### config.mk
export PLATFORM = asap7
export DESIGN_NAME = mem_access_unit
export DESIGN_NICKNAME = d
export VERILOG_FILES = /design/src/rtl/mem_access_unit.sv
export SDC_FILE = /design/constraint.sdc
export NUM_CORES = 1
export LEC_CHECK = 0
export BUFFER_PORTS_ARGS = -buffer_cell BUFx2_ASAP7_75t_R
export CORE_MARGIN = 0.75
export CORE_UTILIZATION = 48
export CORNER = WC
export CTS_CLUSTER_SIZE = 8
export DETAILED_ROUTE_END_ITERATION = 10
export PLACE_DENSITY = 0.76
export SLEW_MARGIN = 20
export SYNTH_ARGS = -nofsm -noshare
export SYNTH_HDL_FRONTEND = slang
export SYNTH_SLANG_ARGS = --single-unit
export TNS_END_PERCENT = 1
### constraint.sdc
# times in ps, capacitances in fF
create_clock -name clk -period 420 [get_ports clk]
set_clock_uncertainty 5 [all_clocks]
set_input_delay 42 -clock clk [delete_from_list [all_inputs] [get_ports clk]]
set_output_delay 42 -clock clk [all_outputs]
set_load 2 [all_outputs]
### src/rtl/mem_access_unit.sv
// Load/store front end that sits between a simple request port and a
// single-outstanding word-wide memory. Handles byte lane steering for
// stores, lane extraction with sign/zero extension for loads, alignment
// errors and a bounded wait for the memory response.
module mem_access_unit #(
    parameter int WIDTH      = 16,
    parameter int ADDR_WIDTH = 16,
    parameter int TIMEOUT    = 255
) (
    input  logic                  clk,
    input  logic                  rst,
    input  logic                  req_valid,
    output logic                  req_ready,
    input  logic                  req_write,
    input  logic                  req_size,
    input  logic                  req_signed,
    input  logic [ADDR_WIDTH-1:0] req_addr,
    input  logic [WIDTH-1:0]      req_wdata,
    output logic                  resp_valid,
    output logic [WIDTH-1:0]      resp_rdata,
    output logic                  resp_error,
    output logic [ADDR_WIDTH-1:0] mem_address,
    output logic                  mem_read,
    output logic                  mem_write,
    output logic [WIDTH/8-1:0]    mem_byte_enable,
    output logic [WIDTH-1:0]      mem_wdata,
    input  logic                  mem_resp,
    input  logic [WIDTH-1:0]      mem_rdata
);

    localparam int LANES  = WIDTH / 8;
    localparam int LANE_W = $clog2(LANES);
    localparam int CNT_W  = $clog2(TIMEOUT + 1);
    // Last ACCESS cycle index that may still wait; the timeout fires on it.
    localparam logic [CNT_W-1:0] CNT_LAST = CNT_W'(TIMEOUT - 1);

    typedef enum logic [1:0] {
        S_IDLE,
        S_ACCESS,
        S_DONE
    } state_t;

    state_t              r_state;
    logic [CNT_W-1:0]    r_cnt;
    logic                r_write;
    logic                r_size;
    logic                r_signed;
    logic [LANE_W-1:0]   r_lane;

    logic [LANE_W-1:0]   w_lane;
    logic                w_misaligned;
    logic [LANES-1:0]    w_be_byte;
    logic [WIDTH-1:0]    w_wdata_byte;
    logic [7:0]          w_rbyte;
    logic [WIDTH-1:0]    w_load_data;

    assign w_lane       = req_addr[LANE_W-1:0];
    assign w_misaligned = req_size && (w_lane != '0);
    assign w_be_byte    = LANES'(1) << w_lane;
    assign w_wdata_byte = {LANES{req_wdata[7:0]}};
    assign w_load_data  = r_size ? mem_rdata
                                 : {{(WIDTH-8){r_signed & w_rbyte[7]}}, w_rbyte};

    // Pick the byte lane of the returning read data named by the captured address.
    always_comb begin
        w_rbyte = mem_rdata[7:0];
        for (int i = 0; i < LANES; i++) begin
            if (r_lane == LANE_W'(i)) begin
                w_rbyte = mem_rdata[i*8 +: 8];
            end
        end
    end

    // Request FSM: accept, drive the memory strobes, wait/timeout, respond.
    always_ff @(posedge clk or posedge rst) begin
        if (rst) begin
            r_state         <= S_IDLE;
            r_cnt           <= '0;
            r_write         <= 1'b0;
            r_size          <= 1'b0;
            r_signed        <= 1'b0;
            r_lane          <= '0;
            req_ready       <= 1'b1;
            resp_valid      <= 1'b0;
            resp_error      <= 1'b0;
            resp_rdata      <= '0;
            mem_address     <= '0;
            mem_read        <= 1'b0;
            mem_write       <= 1'b0;
            mem_byte_enable <= '0;
            mem_wdata       <= '0;
        end else begin
            case (r_state)
                S_IDLE: begin
                    if (req_valid) begin
                        req_ready   <= 1'b0;
                        r_write     <= req_write;
                        r_size      <= req_size;
                        r_signed    <= req_signed;
                        r_lane      <= w_lane;
                        r_cnt       <= '0;
                        mem_address <= {req_addr[ADDR_WIDTH-1:LANE_W], {LANE_W{1'b0}}};
                        if (w_misaligned) begin
                            // Never touches memory; report the error straight away.
                            r_state    <= S_DONE;
                            resp_valid <= 1'b1;
                            resp_error <= 1'b1;
                            resp_rdata <= '0;
                        end else begin
                            r_state         <= S_ACCESS;
                            mem_read        <= !req_write;
                            mem_write       <= req_write;
                            mem_byte_enable <= (req_write && !req_size) ? w_be_byte : '1;
                            mem_wdata       <= req_size ? req_wdata : w_wdata_byte;
                        end
                    end
                end
                S_ACCESS: begin
                    // A response on the final allowed cycle still wins over the timeout.
                    if (mem_resp) begin
                        r_state    <= S_DONE;
                        mem_read   <= 1'b0;
                        mem_write  <= 1'b0;
                        resp_valid <= 1'b1;
                        resp_error <= 1'b0;
                        resp_rdata <= r_write ? '0 : w_load_data;
                    end else if (r_cnt == CNT_LAST) begin
                        r_cnt      <= r_cnt + 1'b1;
                        r_state    <= S_DONE;
                        mem_read   <= 1'b0;
                        mem_write  <= 1'b0;
                        resp_valid <= 1'b1;
                        resp_error <= 1'b1;
                        resp_rdata <= '0;
                    end else begin
                        r_cnt <= r_cnt + 1'b1;
                    end
                end
                S_DONE: begin
                    r_state    <= S_IDLE;
                    resp_valid <= 1'b0;
                    resp_error <= 1'b0;
                    req_ready  <= 1'b1;
                end
                default: begin
                    r_state   <= S_IDLE;
                    req_ready <= 1'b1;
                end
            endcase
        end
    end

endmodule

==> reports/metrics.csv, run 1 <==
metric,value,unit
pwr-share-comb,0.489,
synth_top_area_share,0.5217,
finalCritPeriodShare,0.9600,
path_cells,AND3x1 > OA21x2 > OA211x2 > BUFx2 > AOI21x1,
fin_nets,634,
setup_viol,0,
maxCapViolations,0,
wl_per_cell,1.617,microns
dr.pass1.iters,3,
grt_usage,0.09671,
power.leakage,634.1,nW
core,100.9,sq um
rsz0062_at_grt,no,
cp_num_buf_inv,1,
worstPathMaxFanout,19,
gr-total-overflow,0,
arrival,461,ps
initial_core_util,0.4898,
pwr-share-clk,0.132,
slowest_stage,DFFASRHQNx1,
cts_buffers,9,
sequentialPowerShare,0.379,
first_iter_violations,89,
grt_start_max_net_pins,42,
htree_num_levels,3,
drt-total-wl,1061,microns
async_reset_ff_frac,1.000,
root_buffer,BUFx2,
worst_ir_drop_vdd,3699,uV
hold_ws,5.544,ps
ys_ff_latch,68,
swShare,0.3625,
cts_buffer_depth,2,
path_class,register to register,
gp_congestion,0.5421,
multi_input_area,17.70,sq um
critPathMaxStageDelay,136,ps
post-synth-top-area-cell,DFFASRHQNx1,
startpoint_type,register,
synthTopCellsByArea,"DFFASRHQNx1, INVx1, OA21x2",
yosysWarnings,1,
cpLargestDelayFamily,compound AO/OA/AOI/OAI gates,
final-seq-area,25.78,sq um
vias,3993,
die_w,11.65,microns
fp.dieH,11.65,microns
slew_headroom,0.4157,
critPathRequiredTime,478,ps
clk_pin_slew,50,ps
setup_tns,0,ps
vias_per_cell,6.087,
io_pins,110,
syn_area_per_cell,0.1408,sq um
hpwl,743.6,microns
synth_most_common_cell,INVx1,
worstSkewPairLatency,96,ps
period_needed,403.2,ps
power.internal,460.4,uW
netSwitchingPower,262.2,uW
antenna_left,0,
portBuffers,108,
num_rows,37,
powerDensity,10800,nW/um^2
tritoncts,built,
seq_area_frac_synth,0.5217,
tightest_slew,187.0,ps
status,finished clean,
die-area,135.6,sq um
hold_viol_final,0,
synth_area,49.41,sq um
areaGrowthSynthToFinish,35.56,%
grt_pass1_wl,1702,microns
drc,0,
antenna-diode-count,0,
crit_path_end_kind,register,
drive_above_1_share,0.4777,
cts_sinks,68,
hp-class,primary input to asynchronous set/reset pin,
nFillCells,524,
synth_commonest_cells,"INVx1, DFFASRHQNx1, OR2x2",
fmax,2480,MHz
synthCells,351,
synth_flop_cell,DFFASRHQNx1,
grt_pass1_vias,3890,
slew_viol_final,0,
ys_types,31,
## worst min-delay path, stage by stage
cell and delay, ps:
BUFx2 23, BUFx2 29, INVx3 70
## per-layer routing
metal | vias to the layer above | track usage | wire length, microns | share of wire
M7 | - | 0 | 0 | 0
M2 | 2144 | 0.2064 | 367 | 0.35
M4 | 71 | 0.04022 | 117 | 0.11
M3 | 270 | 0.1955 | 525 | 0.49
M1 | 1508 | - | - | -
M5 | 0 | 0.03437 | 50 | 0.047
M6 | 0 | 0 | 0 | 0
## logic make-up after synthesis
family,after synthesis,synth area share
buffers and inverters,111,0.1207
AOI/OAI and AO/OA,94,0.2160
and+or+nand+nor,75,0.1366
DFF,68,0.5217
other,2,0.001770
xor gates and xnor gates,1,0.003246
## metrics by stage
stage,worst slack (ps),cells,power [mW],util,cell area (sq um)
floorplan,-18.33,418,0.5381,-,52.36
global placement,16.79,583,0.6123,0.6050,61.03
detailed placement,8.405,583,0.6165,0.6050,61.03
CTS,2.768,641,0.7172,0.6518,65.76
global route,1.774,656,0.7515,0.6640,66.98
finish,16.81,656,0.7233,0.6640,66.98
## cells in the final DEF (no fill, tap or decap), drive strengths merged
cell type  count
OAI21          1
NAND2         13
AO21          19
AOI21          9
OR2           33
OR5            2
NOR2           2
NAND3          1
AND3          17
AOI211         2
TIELO          1
INV           79
AO22           2
DFFASRHQN     68
AOI221         1
TIEHI         68
OR4            2
AND2           3
XNOR2          1
AO32          16
OA21          31
AO31           1
OR3            1
AOI22          3
AO211          2
AND5           1
OA211          8
BUF          195
## state kept, by name, summed over array words and instances, names as in the netlist, 2 cells and up
register	count
mem_wdata	16
mem_byte_enable	2
r_cnt	8
mem_address	15
resp_rdata	16
r_state	2
## power by group through the flow
stage	Clock (mW)	Sequential (mW)	Combinational, mW
3_3_place_gp	0	0.279	0.333
4_1_cts	0.0964	0.276	0.345
2_1_floorplan	0	0.271	0.267
6_report	0.0958	0.274	0.354
5_1_grt	0.101	0.278	0.373
3_5_place_dp	0	0.280	0.336
## final timing paths
kind	end	slack, ps	cells past startpoint	start
min in group clk	resp_rdata[14]$_DFFE_PP0P_	9	3	mem_rdata[14]
min	resp_rdata[7]$_DFFE_PP0P_	6	3	rst
max reg2reg	mem_wdata[15]$_DFFE_PP0P_	17	5	r_state[1]$_DFFE_PP0P_
min reg2reg	mem_wdata[10]$_DFFE_PP0P_	78	1	mem_wdata[10]$_DFFE_PP0P_
max	mem_wdata[15]$_DFFE_PP0P_	17	5	r_state[1]$_DFFE_PP0P_
max in group asynchronous	mem_wdata[13]$_DFFE_PP0P_	261	4	rst
## repair_timing
item	4_1_cts	5_1_grt
resized for setup	0	3
hold buffers	44	11
hold endpoints to repair	77	12
setup buffers	0	3
setup endpoints to repair	0	19
## area by class of cell
type / instances / share of cell area
flip-flops and latches: 68 / 0.3848
multi-input cells: 171 / 0.2643
repair buffers: 181 / 0.1990
inverters: 79 / 0.05202
tie cells: 69 / 0.04506
well taps: 74 / 0.03222
clock buffers: 14 / 0.02264
No activity file was read; power rests on OpenSTA's default activity.
==> inputs of run 2 (changes only) <==
--- a/config.mk
+++ b/config.mk
@@ -6,6 +6,7 @@
 export NUM_CORES = 1
 export LEC_CHECK = 0
 export BUFFER_PORTS_ARGS = -buffer_cell BUFx2_ASAP7_75t_R
+export CORE_ASPECT_RATIO = 1.25
 export CORE_MARGIN = 0.75
 export CORE_UTILIZATION = 48
 export CORNER = WC
==> run 2 against run 1 <==
Effect of this change:
- non-clock buffer count decreased by 24
- first-iteration DRC count increased by 1.1%
- die area increased by 0.14%
- wire length decreased by 5.0%
- combinational power decreased by 4%
- clock power increased by 14%
- sequential cell count unchanged
- largest power group unchanged
- highest routed layer unchanged
==> reports/metrics.csv, run 2 (synthesis gave the netlist of run 1 again) <==
metric,value,unit,change
status,finished clean,,unchanged
critPathRequiredTime,496,ps,was 478 ps
reg2reg_from,r_cnt[4]$_DFFE_PP0P_,,was r_state[1]$_DFFE_PP0P_
vias,3781,,was 3993
fin_util,0.6566,,was 0.6640
wl_per_cell,1.577,microns,was 1.617 microns
io_pins,110,,unchanged
gp_congestion,0.5697,,was 0.5421
grt.m4_usage,0.04197,,was 0.04022
r2r_setup_slack,5,ps,was 17 ps
gr-total-overflow,0,,unchanged
setup_tns,0,ps,unchanged
areaGrowthSynthToFinish,32.66,%,was 35.56%
use_m3,0.1930,,was 0.1955
first_iter_violations,90,,was 89
hpwl,751.4,microns,was 743.6 microns
drc,0,,unchanged
most-common-layout-cells,"BUFx2, INVx1, DFFASRHQNx1, TIEHIx1, OR2x2",,unchanged
setup_viol,0,,unchanged
path_class,register to register,,unchanged
die-area,135.8,sq um,was 135.6 sq um
slew_viol_final,0,,unchanged
final_common_cell,BUFx2,,unchanged
finalCritPeriodShare,0.9885,,was 0.9600
worstPathMaxFanout,19,,unchanged
power.leakage,609.3,nW,was 634.1 nW
rsz0062_at_grt,yes,,was no
fmax,2409,MHz,was 2480 MHz
num_rows,41,,was 37
powerDensity,11060,nW/um^2,was 10800 nW/um^2
cts_buffer_depth,2,,unchanged
slew_headroom,0.4943,,was 0.4157
r2r_cells,4,,was 5
grt_pass1_vias,3675,,was 3890
initial_core_util,0.4950,,was 0.4898
antenna_left,0,,unchanged
antenna-diode-count,0,,unchanged
hold_ws,5.593,ps,was 5.544 ps
grt_busiest_layer,M2,,unchanged
grt_start_max_net_pins,37,,was 42
worstSkewPairLatency,90,ps,was 96 ps
fin_nets,609,,was 634
reg_top3,"mem_wdata x16, resp_rdata x16, mem_address x15",,unchanged
grt_usage,0.09414,,was 0.09671
core,99.83,sq um,was 100.9 sq um
hold_viol_final,0,,unchanged
tritoncts,built,,unchanged
dr.pass1.iters,3,,unchanged
worst_ir_drop_vdd,3810,uV,was 3699 uV
use_m2,0.1948,,was 0.2064
root_buffer,BUFx4,,was BUFx2
maxCapViolations,0,,unchanged
startpoint_type,register,,unchanged
r2r-end,resp_rdata[5]$_DFFE_PP0P_,,was mem_wdata[15]$_DFFE_PP0P_
grt_pass1_wl,1638,microns,was 1702 microns
tightest_slew,161.8,ps,was 187.0 ps
die_w,10.57,microns,was 11.65 microns
vias_per_cell,5.917,,was 6.087
fp.dieH,12.84,microns,was 11.65 microns
htree_num_levels,3,,unchanged
cts_sinks,68,,unchanged
period_needed,415.2,ps,was 403.2 ps
whs_path_depth,3,,
drt-total-wl,1008,microns,was 1061 microns
cts_buffers,9,,unchanged
crit_path_end_kind,register,,unchanged
portBuffers,108,,unchanged
clk_pin_slew,31,ps,was 50 ps
min_from,req_wdata[3],,
arrival,491,ps,was 461 ps
dpl_cell_area,61.29,sq um,was 61.03 sq um
post-cts-setup-buffer-count,0,,unchanged
final_cell_area,65.55,sq um,was 66.98 sq um
drive_above_1_share,0.4524,,was 0.4777
hp-class,primary input to register,,was primary input to asynchronous set/reset pin
hold_end,mem_wdata[3]$_DFFE_PP0P_,,
nFillCells,525,,was 524
[run 2: changes by cell type in the layout (fill, tap and decap cells not counted), sizes merged]
cell,previous run,this run
BUF,195,171
AO21,19,18
[run 2: power by group]
group | internal, mW | total (mW) | switching [mW]
combinational | 0.165 | 0.340 | 0.174
clock | 0.0614 | 0.109 | 0.0479
sequential | 0.241 | 0.275 | 0.0344
[run 2: what timing repair did]
item,CTS,global route
hold buffers,20,14
endpoints found under the setup margin,0,7
endpoints found under the hold margin,55,14
resized for setup,0,0
[run 2: cell type report]
cell class / instances / area, sq um / area share
clock buffers: 14 / 1.779 / 0.02714
inverters: 79 / 3.485 / 0.05316
multi-input cells: 170 / 17.58 / 0.2682
flip-flops and latches: 68 / 25.78 / 0.3932
well taps: 82 / 2.391 / 0.03648
tie cells: 69 / 3.018 / 0.04604
repair buffers: 157 / 11.52 / 0.1757
[run 2: critical path, stage by stage, from the launching register on]
cell,delay (ps)
DFFASRHQNx1,101
OR5x1,88
OR4x1,74
AO21x2,74
AO32x1,62
[run 2: stage by stage]
| step | worst slack (ps) | total power, mW | instances |
|---|---|---|---|
| final | 4.813 | 0.7248 | 639 |
| after global routing | -1.648 | 0.7552 | 639 |
| after CTS | 5.854 | 0.7266 | 625 |
| after detailed placement | 10.18 | 0.6157 | 591 |
| after global placement | 16.45 | 0.6115 | 591 |
| after floorplan | -18.33 | 0.5381 | 418 |
[run 2: how the worst max path moves through the flow]
stage                                endpoint            startpoint  cells after the start
floorplan           resp_rdata[5]$_DFFE_PP0P_  r_cnt[1]$_DFFE_PP0P_                      6
global placement    resp_rdata[5]$_DFFE_PP0P_  r_cnt[5]$_DFFE_PP0P_                      4
detailed placement  resp_rdata[6]$_DFFE_PP0P_  r_cnt[5]$_DFFE_PP0P_                      4
CTS                 resp_rdata[5]$_DFFE_PP0P_  r_cnt[5]$_DFFE_PP0P_                      4
global route        resp_rdata[5]$_DFFE_PP0P_  r_cnt[4]$_DFFE_PP0P_                      4
finish              resp_rdata[5]$_DFFE_PP0P_  r_cnt[4]$_DFFE_PP0P_                      4
[run 2: layer usage]
layer / share of wire / routed length (microns)
M2: 0.35 / 349
M3: 0.51 / 514
M4: 0.099 / 100
M5: 0.043 / 43
M6: 0 / 0
M7: 0 / 0
